===== src/rtl/seg7_scan_driver_pkg.sv =====
// Shared definitions for the seven-segment scan driver: logical segment levels,
// hex decode table and a constant clog2 used for counter widths.
package seg7_defs;

   localparam logic SEG_ON  = 1'b1;
   localparam logic SEG_OFF = 1'b0;

   function automatic int clog2(input int n);
      int r;
      r = 0;
      while ((1 << r) < n) begin
         r = r + 1;
      end
      return r;
   endfunction

   // Active-high segment pattern, bit order {g,f,e,d,c,b,a}
   function automatic logic [6:0] hex_to_seg(input logic [3:0] h);
      logic [6:0] s;
      case (h)
         4'h0:    s = 7'h3F;
         4'h1:    s = 7'h06;
         4'h2:    s = 7'h5B;
         4'h3:    s = 7'h4F;
         4'h4:    s = 7'h66;
         4'h5:    s = 7'h6D;
         4'h6:    s = 7'h7D;
         4'h7:    s = 7'h07;
         4'h8:    s = 7'h7F;
         4'h9:    s = 7'h6F;
         4'hA:    s = 7'h77;
         4'hB:    s = 7'h7C;
         4'hC:    s = 7'h39;
         4'hD:    s = 7'h5E;
         4'hE:    s = 7'h79;
         default: s = 7'h71;
      endcase
      return s;
   endfunction

endpackage


===== src/rtl/seg7_scan_driver_slot_timer.sv =====
// Slot prescaler and digit index counter; flags the guard band at the start
// of every slot and the frame boundary when the index wraps to digit 0.
module seg7_slot_timer
   import seg7_defs::*;
#(
   parameter int DIGITS    = 4,
   parameter int SCAN_DIV  = 100000,
   parameter int BLANK_CYC = 16,
   localparam int PW = clog2(SCAN_DIV),
   localparam int IW = clog2(DIGITS)
) (
   input  logic          clk_i,
   input  logic          rst_i,
   output logic          slot_tick_o,
   output logic          frame_tick_o,
   output logic [IW-1:0] index_o,
   output logic          guard_o
);

   localparam logic [PW-1:0] LAST_CNT = PW'(SCAN_DIV - 1);
   localparam logic [IW-1:0] LAST_IDX = IW'(DIGITS - 1);

   logic [PW-1:0] presc_q, presc_d;
   logic [IW-1:0] idx_q, idx_d;

   assign slot_tick_o  = (presc_q == LAST_CNT);
   assign frame_tick_o = slot_tick_o && (idx_q == LAST_IDX);
   assign guard_o      = (presc_q < PW'(BLANK_CYC));
   assign index_o      = idx_q;

   always_comb begin
      presc_d = presc_q + 1'b1;
      idx_d   = idx_q;
      if (slot_tick_o) begin
         presc_d = '0;
         idx_d   = (idx_q == LAST_IDX) ? '0 : idx_q + 1'b1;
      end
   end

   always_ff @(posedge clk_i or posedge rst_i) begin
      if (rst_i) begin
         presc_q <= '0;
         idx_q   <= '0;
      end else begin
         presc_q <= presc_d;
         idx_q   <= idx_d;
      end
   end

endmodule


===== src/rtl/seg7_scan_driver.sv =====
// Multiplexed seven-segment driver: load/ack staging, frame-synchronous shadow
// update, leading-zero blanking and registered anode/segment outputs.
module seg7_scan_driver
   import seg7_defs::*;
#(
   parameter int DIGITS     = 4,
   parameter int SCAN_DIV   = 100000,
   parameter int BLANK_CYC  = 16,
   parameter int ACTIVE_LOW = 1
) (
   input  logic                  clock_in,
   input  logic                  Rst,
   input  logic [4*DIGITS-1:0]   value_in,
   input  logic                  load,
   input  logic [DIGITS-1:0]     dp_in,
   input  logic                  blank_lz,
   output logic                  load_ack,
   output logic [6:0]            seg_out,
   output logic                  dp_out,
   output logic [DIGITS-1:0]     an_out
);

   localparam int   IW  = clog2(DIGITS);
   localparam logic POL = (ACTIVE_LOW != 0);

   logic          slot_tick, frame_tick, guard;
   logic [IW-1:0] idx;

   seg7_slot_timer #(
      .DIGITS    (DIGITS),
      .SCAN_DIV  (SCAN_DIV),
      .BLANK_CYC (BLANK_CYC)
   ) u_timer (
      .clk_i        (clock_in),
      .rst_i        (Rst),
      .slot_tick_o  (slot_tick),
      .frame_tick_o (frame_tick),
      .index_o      (idx),
      .guard_o      (guard)
   );

   logic [4*DIGITS-1:0] stg_val_q, stg_val_d, shd_val_q, shd_val_d;
   logic [DIGITS-1:0]   stg_dp_q, stg_dp_d, shd_dp_q, shd_dp_d;
   logic                stg_blz_q, stg_blz_d, shd_blz_q, shd_blz_d;
   logic                pending_q, pending_d, ack_q, ack_d;
   logic [6:0]          seg_q, seg_d;
   logic                dp_q, dp_d;
   logic [DIGITS-1:0]   an_q, an_d;

   logic [3:0]          nib [DIGITS];
   logic [DIGITS:0]     lz_chain;
   logic [DIGITS-1:0]   blank_vec;

   // lz_chain[k] = nibbles k..DIGITS-1 are all zero
   assign lz_chain[DIGITS] = 1'b1;
   generate
      for (genvar gi = 0; gi < DIGITS; gi++) begin : g_digit
         assign nib[gi]      = shd_val_q[4*gi +: 4];
         assign lz_chain[gi] = lz_chain[gi+1] && (nib[gi] == 4'h0);
         if (gi == 0) begin : g_units
            assign blank_vec[gi] = 1'b0;
         end else begin : g_upper
            assign blank_vec[gi] = shd_blz_q && lz_chain[gi];
         end
      end
   endgenerate

   always_comb begin
      stg_val_d = stg_val_q;
      stg_dp_d  = stg_dp_q;
      stg_blz_d = stg_blz_q;
      shd_val_d = shd_val_q;
      shd_dp_d  = shd_dp_q;
      shd_blz_d = shd_blz_q;
      pending_d = pending_q;
      ack_d     = 1'b0;
      seg_d     = seg_q;
      dp_d      = dp_q;

      if (slot_tick && frame_tick) begin
         if (pending_q) begin
            shd_val_d = stg_val_q;
            shd_dp_d  = stg_dp_q;
            shd_blz_d = stg_blz_q;
            ack_d     = 1'b1;
         end
         pending_d = 1'b0;
      end

      // A load on the boundary cycle re-arms pending for the next frame
      if (load) begin
         stg_val_d = value_in;
         stg_dp_d  = dp_in;
         stg_blz_d = blank_lz;
         pending_d = 1'b1;
      end

      an_d = guard ? {DIGITS{SEG_OFF}} : ({{(DIGITS-1){1'b0}}, 1'b1} << idx);
      an_d = an_d ^ {DIGITS{POL}};

      // Segment data only moves while the anodes are dark
      if (guard) begin
         seg_d = blank_vec[idx] ? {7{SEG_OFF}} : hex_to_seg(nib[idx]);
         seg_d = seg_d ^ {7{POL}};
         dp_d  = shd_dp_q[idx] ^ POL;
      end
   end

   always_ff @(posedge clock_in or posedge Rst) begin
      if (Rst) begin
         stg_val_q <= '0;
         stg_dp_q  <= '0;
         stg_blz_q <= 1'b0;
         shd_val_q <= '0;
         shd_dp_q  <= '0;
         shd_blz_q <= 1'b0;
         pending_q <= 1'b0;
         ack_q     <= 1'b0;
         seg_q     <= {7{POL}};
         dp_q      <= POL;
         an_q      <= {DIGITS{POL}};
      end else begin
         stg_val_q <= stg_val_d;
         stg_dp_q  <= stg_dp_d;
         stg_blz_q <= stg_blz_d;
         shd_val_q <= shd_val_d;
         shd_dp_q  <= shd_dp_d;
         shd_blz_q <= shd_blz_d;
         pending_q <= pending_d;
         ack_q     <= ack_d;
         seg_q     <= seg_d;
         dp_q      <= dp_d;
         an_q      <= an_d;
      end
   end

   assign load_ack = ack_q;
   assign seg_out  = seg_q;
   assign dp_out   = dp_q;
   assign an_out   = an_q;

endmodule


===== config.mk =====
export PLATFORM = ihp-sg13g2
export DESIGN_NAME = seg7_scan_driver
export DESIGN_NICKNAME = d
export VERILOG_FILES = /design/src/rtl/seg7_scan_driver_pkg.sv /design/src/rtl/seg7_scan_driver_slot_timer.sv /design/src/rtl/seg7_scan_driver.sv
export SDC_FILE = /design/constraint.sdc
export NUM_CORES = 1
export LEC_CHECK = 0
export BUFFER_PORTS_ARGS = -buffer_cell sg13g2_buf_2
export CAP_MARGIN = 20
export CELL_PAD_IN_SITES_DETAIL_PLACEMENT = 1
export CELL_PAD_IN_SITES_GLOBAL_PLACEMENT = 1
export CORE_UTILIZATION = 38
export CTS_CLUSTER_DIAMETER = 40
export DETAILED_ROUTE_END_ITERATION = 12
export GPL_TIMING_DRIVEN = 0
export PLACE_DENSITY = 0.75
export SYNTH_ARGS = -nofsm -noshare
export SYNTH_HDL_FRONTEND = slang
export SYNTH_SLANG_ARGS = --single-unit

===== constraint.sdc =====
create_clock -name clock_in -period 3.15 [get_ports clock_in]
set_clock_uncertainty 0.05 [all_clocks]
set_input_delay 0.63 -clock clock_in [delete_from_list [all_inputs] [get_ports clock_in]]
set_output_delay 0.63 -clock clock_in [all_outputs]
set_load 0.02 [all_outputs]

==> results.cfg, run 1 <==
[run_status]
status = finished, violations left
violations = fanout limit

[yosys]
synth_comb_area_leader = multiplexers
synth_nets = 295
synth_area_leaders = dfrbpq_1 (60%), mux2_1 (13%), mux4_1 (3.1%)
synth_seq_cells = 75
synth_seq_area_share = 0.598
synthMuxAreaShare = 0.161
syn_inst = 271
synth_compound_area_frac = 0.0313
syn_area_per_cell_um2 = 22.7
yosys.area_share.simple = 0.133
synth_ff_type = dfrbpq_1
synth_cell_types = 32
yosys_warnings = 1
synth_top_area_frac = 0.598
synthXorXnorAreaFrac = 0.0401
yosys.area.top_type = dfrbpq_1
syn_area_mm2 = 0.00615

[routing]
wl_per_cell_um = 28.1
wirelength_um = 9960
wl_metal3_um = 4290
vias = 2182
postRouteAntennaNets = 0
top_layer_used = Metal5
detailedRoute.firstPassIterationCount = 5
avgViaCountPerCell = 6.15
drc = 0
dr_wl_metal4_um = 152
metal2Wirelength_um = 5510
dr.first_iter.drc_count = 111

[pwr]
totalPowerFinal_uw = 1980
max-vdd-ir-drop_mv = 4.47
power_density_mw_per_mm2 = 280
leakagePower_uw = 0.553

[sta]
fmax_mhz = 557
period_needed_ns = 1.80
setup_tns_ns = 0
hold_viol = 0
worst_slew_pin_slew_ns = 0.351
slew_viol_final = 0
max_slew_margin = 0.860
rsz0062_at_grt = no
drv_fanout = 1
period_share = 0.570
setup_viol = 0
finalWorstSetupSlack_ns = 1.35

[global_routing]
grt_overflow = 0
groute.usage.overall = 0.0561
antenna_found_initial = 0
grt_pass1_vias = 2464
grt_max_degree = 17
grt_pass1_wl_um = 16300

[flow_run]
drv_cap = 0

[setup_path]
r2r_end = shd_val_q[1]$_DFFE_PP0P_
critPathArrivalTime_ns = 1.96
start_kind = flop
crit_required_ns = 3.32
ff2ff_setup_slack_ns = 1.35
path_max_fanout = 8
cp-startpoint = u_timer.index_o[1]$_DFFE_PP0P_
critPathCaptureType = flop
crit_end = shd_val_q[1]$_DFFE_PP0P_
reg2reg_depth = 7
crit_type = reg2reg
r2r-start = u_timer.index_o[1]$_DFFE_PP0P_

[clock_tree]
clkSinkCount = 75
ctsResizeCount = 0
cts_tree = built
insertion_delay_ns = 0.34
path_clk_slew_ns = 0.03
cts_made_buffers = 17
clock_tree.root_cell = buf_4
cts_setup_buffers = 0
cts_buffer_depth = 2
postCtsHoldBufs = 0
cts-htree-levels = 4

[floorplan]
die_w_um = 162
core_mm2 = 0.0158
die_area_mm2 = 0.0263
initial_core_util = 0.389
nWellTaps = 0
ios = 37
rows = 33
dieHeight_um = 162

[placed_design]
dp_hpwl_um = 7550
port_buffers = 36
postPlaceCellArea_mm2 = 0.00666
dp_worst_setup_slack_ns = 1.35
gp_congestion = 0.484

[layout]
drive_above_1_share = 0.194
nets = 376
antennaDiodeCount = 0
areaGrowthSynthToFinish_pct = 15.2
final_core_util = 0.448
fill_cells = 1031
design_area_mm2 = 0.00708

[hold_path]
hold_path_class = reg2reg
[critical path, cell delays in order, from the launching register on]
cell      delay [ns]
dfrbpq_1        0.23
buf_2           0.11
buf_1           0.21
nand3_1         0.16
nor4_2          0.30
buf_8           0.17
buf_1           0.22
mux2_1          0.21
[cell type report]
type                    count  area (um^2)  area share
clock buffers              17          392      0.0553
inverters                  17         92.5      0.0131
plain buffers              12          138      0.0195
repair buffers             62          515      0.0727
clock inverters             5         27.2     0.00384
flip-flops and latches     75         3670       0.519
multi-input cells         167         2240       0.317
[worst min-delay path by stage]
stage / depth (start not counted) / slack [ns] / startpoint / end
2_1_floorplan: 2 / 0.21 / seg_out[2]$_DFFE_PP1N_ / seg_out[2]$_DFFE_PP1N_
3_3_place_gp: 2 / 0.23 / seg_out[3]$_DFFE_PP1N_ / seg_out[3]$_DFFE_PP1N_
3_5_place_dp: 2 / 0.23 / seg_out[3]$_DFFE_PP1N_ / seg_out[3]$_DFFE_PP1N_
4_1_cts: 2 / 0.24 / seg_out[3]$_DFFE_PP1N_ / seg_out[3]$_DFFE_PP1N_
5_1_grt: 2 / 0.26 / seg_out[3]$_DFFE_PP1N_ / seg_out[3]$_DFFE_PP1N_
6_report: 2 / 0.24 / seg_out[3]$_DFFE_PP1N_ / seg_out[3]$_DFFE_PP1N_
[metal layers]
metal,track usage,vias to the layer above
Metal5,0,-
Metal4,0.00104,2
Metal3,0.0871,25
Metal2,0.143,982
Metal1,-,1173
[state kept, by name, indices dropped and copies added, names as in the netlist]
name / count
an_out: 4
dp_out: 1
load_ack: 1
pending_q: 1
seg_out: 7
shd_blz_q: 1
shd_dp_q: 4
shd_val_q: 16
stg_blz_q: 1
stg_dp_q: 4
stg_val_q: 16
u_timer.index_o: 2
u_timer.presc_q: 17
[where the power goes]
part	internal (uW)	switching, uW	total [uW]
Sequential	1290	9.42	1300
Clock	387	246	634
Combinational	25.9	21.5	47.5
Total	1700	277	1980
[cells in the final DEF (no fill, tap or decap)]
cell,instances
dfrbpq_1,75
mux2_1,44
buf_2,42
buf_1,29
inv_1,22
buf_8,18
nand2_1,13
nor2_1,12
xnor2_1,11
nor3_1,8
nand3_1,8
and2_1,8
a21oi_1,7
o21ai_1,7
xor2_1,6
mux4_1,5
nor4_2,4
nor4_1,4
nor2b_1,4
a21o_1,4
nand2b_1,4
or4_1,3
and3_1,3
and4_1,2
nand2_2,2
or2_1,2
buf_4,2
nand4_1,2
nor3_2,1
or3_1,1
a221oi_1,1
nand3b_1,1
[Yosys cell counts, types with 3 or more instances]
library cell	instances
nor3_1	8
nand2b_1	4
buf_1	3
nor4_1	4
mux2_1	44
xor2_1	6
dfrbpq_1	75
xnor2_1	11
nand3_1	8
mux4_1	5
nor4_2	4
a21oi_1	7
or4_1	3
buf_2	6
o21ai_1	7
nand2_1	13
and2_1	8
nor2_1	12
and3_1	3
inv_1	17
nor2b_1	4
a21o_1	4
[metrics by stage]
step | instances | hold WS, ns
global route | 355 | 0.259
detailed placement | 333 | 0.231
CTS | 355 | 0.240
global placement | 307 | 0.227
floorplan | 271 | 0.212
finish | 355 | 0.235
[logic make-up (layout without fill, tap and decap cells)]
kind of cell / count (synthesis) / after routing
simple gates: 82 / 82
buf+inv: 29 / 113
mux: 49 / 49
flops: 75 / 75
xor+xnor: 17 / 17
compound gates: 19 / 19
No activity file was read; power rests on OpenSTA's default activity.
==> run 2, diff against run 1 <==
==> constraint.sdc (replaced) <==
create_clock -name clock_in -period 1.7 [get_ports clock_in]
set_clock_uncertainty 0.05 [all_clocks]
set_input_delay 0.34 -clock clock_in [delete_from_list [all_inputs] [get_ports clock_in]]
set_output_delay 0.34 -clock clock_in [all_outputs]
set_load 0.02 [all_outputs]
==> run 2 against run 1 <==
Net effect:
- the flow still finishes with violations (fanout limit)
- final cell count is 0.56% higher
- total power is 86% higher
- core utilization increased by 0.15 points
- critical path type unchanged
- design area rose by 0.33%
- non-clock buffer count increased by 2
==> results.cfg, run 2 (same netlist as run 1, synthesis figures left out) <==
[global_routing]
groute.usage.overall = 0.0562
grt_pass1_vias = 2461
grt_max_degree = 17
antenna_found_initial = 0
grt_overflow = 0
grt_pass1_wl_um = 16400

[layout]
nets = 378
fill_cells = 1000
design_area_mm2 = 0.00711
mostFrequentLayoutCells = dfrbpq_1 (75), buf_2 (46), mux2_1 (44), buf_1 (27), inv_1 (21)
fin_cells = 357
final_common_cell = dfrbpq_1
largest_register = u_timer.presc_q
areaGrowthSynthToFinish_pct = 15.6
final_core_util = 0.450
antennaDiodeCount = 0
drive_above_1_share = 0.207
largest_reg_flops = 17
top_regs = u_timer.presc_q (17), shd_val_q (16), stg_val_q (16)

[sta]
worst_slew_pin_slew_ns = 0.333
fmax_mhz = 638
drv_fanout = 1
hold_viol = 0
slew_viol_final = 0
rsz0062_at_grt = no
period_share = 0.921
max_slew_margin = 0.867
period_needed_ns = 1.57
setup_viol = 0

[clock_tree]
clock_tree.root_cell = buf_4
path_clk_slew_ns = 0.03
cts-htree-levels = 4
cts_made_buffers = 17
insertion_delay_ns = 0.34
cts_tree = built
postCtsHoldBufs = 0
clkSinkCount = 75
cts_buffer_depth = 2

[floorplan]
core_mm2 = 0.0158
ios = 37
nWellTaps = 0
dieHeight_um = 162
rows = 33
die_area_mm2 = 0.0263
initial_core_util = 0.389
die_w_um = 162

[routing]
detailedRoute.firstPassIterationCount = 4
dr.first_iter.drc_count = 98
wl_per_cell_um = 28.4
drc = 0
postRouteAntennaNets = 0
avgViaCountPerCell = 6.19
vias = 2211
wirelength_um = 10100

[setup_path]
path_max_fanout = 8
crit_required_ns = 1.87
r2r-start = u_timer.index_o[1]$_DFFE_PP0P_
critPathArrivalTime_ns = 1.74
crit_type = reg2reg
ff2ff_setup_slack_ns = 0.13
critPathCaptureType = flop
start_kind = flop
r2r_end = seg_out[3]$_DFFE_PP1N_
reg2reg_depth = 9

[run_status]
violations = fanout limit
status = finished, violations left

[hold_path]
hold-path-endpoint = stg_dp_q[2]$_DFFE_PP0P_
hp-start = dp_in[2]
hold_path_class = in2reg
whs_path_depth = 2

[pwr]
power_density_mw_per_mm2 = 519
leakagePower_uw = 0.558
totalPowerFinal_uw = 3690
max-vdd-ir-drop_mv = 6.03

[placed_design]
postPlaceCellArea_mm2 = 0.00667
place_inst = 333
port_buffers = 36
dp_hpwl_um = 7750
gp_congestion = 0.482

[flow_run]
drv_cap = 0
run 2: what timing repair did:
| item | CTS | global route |
|---|---|---|
| pin swaps | 1 | 0 |
| setup buffers | 2 | 0 |
| endpoints found under the hold margin | 0 | 0 |
| gates resized for setup | 2 | 1 |
| setup endpoints to repair | 16 | 18 |
run 2: metal layers:
| layer | GRT usage | vias up | wire length [um] |
|---|---|---|---|
| Metal2 | 0.141 | 1014 | 5680 |
| Metal5 | 0 | - | 4 |
| Metal1 | - | 1176 | - |
| Metal4 | 0 | 2 | 81 |
| Metal3 | 0.0891 | 19 | 4370 |
run 2: area by class of cell:
class,count,area (um^2),area share
Sequential cell,75,3670,0.517
Timing Repair Buffer,64,537,0.0756
Clock buffer,17,392,0.0551
Multi-Input combinational cell,167,2240,0.316
Buffer,12,138,0.0194
Clock inverter,5,27.2,0.00383
Inverter,17,94.3,0.0133
run 2: worst max path at each step:
stage                                   start                   endpoint  slack (ns)  cells after the start
6_report       u_timer.index_o[1]$_DFFE_PP0P_     seg_out[3]$_DFFE_PP1N_        0.13                      9
5_1_grt        u_timer.index_o[1]$_DFFE_PP0P_     seg_out[3]$_DFFE_PP1N_        0.02                      9
4_1_cts        u_timer.index_o[1]$_DFFE_PP0P_     seg_out[0]$_DFFE_PP1N_        0.06                      9
3_5_place_dp   u_timer.index_o[1]$_DFFE_PP0P_  shd_val_q[12]$_DFFE_PP0P_       -0.07                      7
3_3_place_gp                              Rst     seg_out[3]$_DFFE_PP1N_        0.15                      2
2_1_floorplan                             Rst        an_out[0]$_DFF_PP1_        0.45                      1
run 2: through the flow:
stage,setup TNS [ns],hold WS (ns),setup slack (ns)
2_1_floorplan,0,0.212,0.450
3_3_place_gp,0,0.227,0.151
3_5_place_dp,-0.982,0.236,-0.0659
4_1_cts,0,0.126,0.0607
5_1_grt,0,0.0989,0.0228
6_report,0,0.142,0.134
run 2: report_power, final:
part / internal [uW] / switching [uW] / total, uW
Clock: 718 / 470 / 1190
Combinational: 48.1 / 42.2 / 90.4
Sequential: 2390 / 17.4 / 2410
Total: 3160 / 530 / 3690
run 2: critical path, cell delays in order, from the launching register on:
cell and delay, ns:
dfrbpq_1 0.24, buf_2 0.12, buf_2 0.15, mux4_1 0.22, buf_2 0.12, buf_1 0.14, nor3_1 0.17, a21oi_1 0.07
a21oi_1 0.11, o21ai_1 0.07
==> run 3, diff against run 2 <==
--- a/config.mk
+++ b/config.mk
@@ -5,6 +5,7 @@
 export SDC_FILE = /design/constraint.sdc
 export NUM_CORES = 1
 export LEC_CHECK = 0
+export ABC_AREA = 1
 export BUFFER_PORTS_ARGS = -buffer_cell sg13g2_buf_2
 export CAP_MARGIN = 20
 export CELL_PAD_IN_SITES_DETAIL_PLACEMENT = 1
@@ -13,7 +14,8 @@
 export CTS_CLUSTER_DIAMETER = 40
 export DETAILED_ROUTE_END_ITERATION = 12
 export GPL_TIMING_DRIVEN = 0
-export PLACE_DENSITY = 0.75
+export PLACE_DENSITY = 0.78
 export SYNTH_ARGS = -nofsm -noshare
 export SYNTH_HDL_FRONTEND = slang
+export SYNTH_HIERARCHICAL = 1
 export SYNTH_SLANG_ARGS = --single-unit
==> run 3 against run 2 <==
Net effect:
- the run still ends with fanout limit unresolved
- design area up 5.9%
- worst hold slack got worse by 0.019 ns
- critical path depth up 3
- area after synthesis grew 4.9%
- flip-flop and latch count did not move
- first-iteration DRC count up 26%
- core utilization rose by 0.22 points
- global-route usage increased by 0.53 points
- critical endpoint is now shd_val_q[4]$_DFFE_PP0P_
==> results.cfg, run 3 <==
[layout]
final_core_util = 0.452
areaGrowthSynthToFinish_pct = 16.7
final_common_cell = dfrbpq_1
mostFrequentLayoutCells = dfrbpq_1 (73), nand2_1 (65), inv_1 (58), buf_2 (40), nor2_1 (37)
nets = 505
fin_cells = 484
largest_register = u_timer/presc_q
drive_above_1_share = 0.215
fill_cells = 1155
antennaDiodeCount = 0
largest_reg_flops = 17
top_regs = u_timer/presc_q (17), shd_val_q (16), stg_val_q (16)

[clock_tree]
clkSinkCount = 75
cts-htree-levels = 4
path_clk_slew_ns = 0.03
insertion_delay_ns = 0.33
clock_tree.root_cell = buf_4
cts_tree = built
cts_made_buffers = 17
postCtsHoldBufs = 0
cts_buffer_depth = 2

[placed_design]
dp_hpwl_um = 9060
port_buffers = 35
gp_congestion = 0.479
place_inst = 454

[pwr]
p_seq_frac = 0.654
p_switching_uw = 526
p_clk_frac = 0.321
switching_share = 0.143
internal_power_uw = 3150
totalPowerFinal_uw = 3670
max-vdd-ir-drop_mv = 3.12
leakagePower_uw = 0.563
p_comb_frac = 0.026
power_density_mw_per_mm2 = 488

[sta]
drv_fanout = 1
setup_viol = 0
max_slew_margin = 0.904
slew_viol_final = 0
worst_slew_pin_slew_ns = 0.240
fmax_mhz = 634
period_share = 0.928
period_needed_ns = 1.58
hold_viol = 0

[floorplan]
nWellTaps = 0
ios = 37
die_area_mm2 = 0.0273
core_mm2 = 0.0167
rows = 34
initial_core_util = 0.387
die_w_um = 165
dieHeight_um = 165

[setup_path]
r2r-start = u_timer/presc_q[5]$_DFF_PP0_
crit_type = reg2reg
reg2reg_depth = 12
path_common_cell = buf_4
r2r_end = shd_val_q[4]$_DFFE_PP0P_
crit_end = shd_val_q[4]$_DFFE_PP0P_
crit_required_ns = 1.85
crit_chain = nor2_2, nand3_1, nor4_2, and3_2, and3_1, nand2_2, nor2b_1, buf_4, buf_8, buf_4, nand2_1, o21ai_1
critPathCaptureType = flop
critPathArrivalTime_ns = 1.73
cp_top_family = simple AND/OR/NAND/NOR gates
cp-startpoint = u_timer/presc_q[5]$_DFF_PP0_
start_kind = flop
path_max_fanout = 8
cpPeakStageDelay_ns = 0.20
ff2ff_setup_slack_ns = 0.12
cp_slowest_cell = dfrbpq_2
cp_num_cells = 12
path_buf_inv = 3

[global_routing]
grt_pass1_vias = 3012
antenna_found_initial = 0
grt_max_degree = 17
grt_overflow = 0
groute.usage.overall = 0.0615
grt_pass1_wl_um = 18600

[routing]
vias = 2833
drc = 0
dr.first_iter.drc_count = 123
wirelength_um = 11900
dr_wl_metal4_um = 110
metal2Wirelength_um = 6620
postRouteAntennaNets = 0
wl_metal3_um = 5190
wl_per_cell_um = 24.6
avgViaCountPerCell = 5.85
detailedRoute.firstPassIterationCount = 4

[yosys]
synth_top_area_frac = 0.570
syn_area_mm2 = 0.00645
syn_area_per_cell_um2 = 16.3
synth_seq_cells = 75
syn_inst = 396
yosys.area.top_type = dfrbpq_1
synth_cell_types = 27
synth_ff_type = dfrbpq_1
synth_seq_area_share = 0.570
synth_nets = 420
synth_common_cells = dfrbpq_1 (75), nand2_1 (67), inv_1 (55)
yosys_warnings = 4
synth_most_common_cell = dfrbpq_1
synth_area_leaders = dfrbpq_1 (57%), nand2_1 (7.5%), inv_1 (4.6%)

[run_status]
status = finished, violations left
violations = fanout limit

[hold_path]
whs_path_depth = 3
hold_path_class = in2reg

[flow_run]
drv_cap = 0
## run 3: power by group through the flow
stage / sequential [uW] / combinational [uW] / clock, uW
floorplan: 2420 / 52.8 / 0
global placement: 2430 / 81.4 / 0
detailed placement: 2420 / 95.8 / 0
CTS: 2400 / 96.0 / 1200
global route: 2400 / 107 / 1280
finish: 2400 / 94.0 / 1180
## run 3: logic make-up after synthesis
group / Yosys count / share of synthesized area
mux: 9 / 0.0253
compound gates: 51 / 0.0740
buf+inv: 70 / 0.0695
xor+xnor: 9 / 0.0203
flops: 75 / 0.570
simple gates: 182 / 0.241
## run 3: worst min-delay path by stage
stage / endpoint / slack [ns] / from
2_1_floorplan: u_timer/presc_q[1]$_DFF_PP0_ / 0.21 / u_timer/presc_q[1]$_DFF_PP0_
3_3_place_gp: u_timer/presc_q[1]$_DFF_PP0_ / 0.22 / u_timer/presc_q[1]$_DFF_PP0_
3_5_place_dp: u_timer/presc_q[3]$_DFF_PP0_ / 0.23 / u_timer/presc_q[3]$_DFF_PP0_
4_1_cts: stg_val_q[10]$_DFFE_PP0P_ / 0.10 / value_in[10]
5_1_grt: stg_val_q[2]$_DFFE_PP0P_ / 0.09 / value_in[2]
6_report: stg_val_q[12]$_DFFE_PP0P_ / 0.12 / value_in[12]
## run 3: stage by stage
stage / setup WS, ns / TNS (ns) / instance area (um^2) / hold slack [ns]
6_report: 0.123 / 0 / 7530 / 0.123
5_1_grt: -0.0540 / -0.136 / 7530 / 0.0942
4_1_cts: 0.00611 / 0 / 7400 / 0.102
3_5_place_dp: -0.146 / -2.27 / 6930 / 0.226
3_3_place_gp: -0.290 / -16.33 / 6770 / 0.222
2_1_floorplan: 0.121 / 0 / 6450 / 0.209
## run 3: final cells by class
type	instances	area, um^2	share of cell area
repair buffers	67	584	0.0776
clock buffers	17	392	0.0521
inverters	58	332	0.0441
plain buffers	11	156	0.0207
flip-flops and latches	75	3680	0.489
multi-input cells	251	2360	0.313
clock inverters	5	27.2	0.00362
## run 3: routing by layer
layer,vias up,global-route usage,share of wire
Metal1,1502,-,-
Metal4,0,0,0.0092
Metal2,1309,0.154,0.56
Metal5,-,0,0
Metal3,22,0.0975,0.44
## run 3: worst min-delay path, stage by stage
cell,delay (ns)
buf_2,0.06
nand2_1,0.04
o21ai_1,0.04
## run 3: what timing repair did
action	CTS	global route
setup endpoints to repair	19	31
gates resized for setup	11	16
setup buffers	1	8
pin swaps	1	7
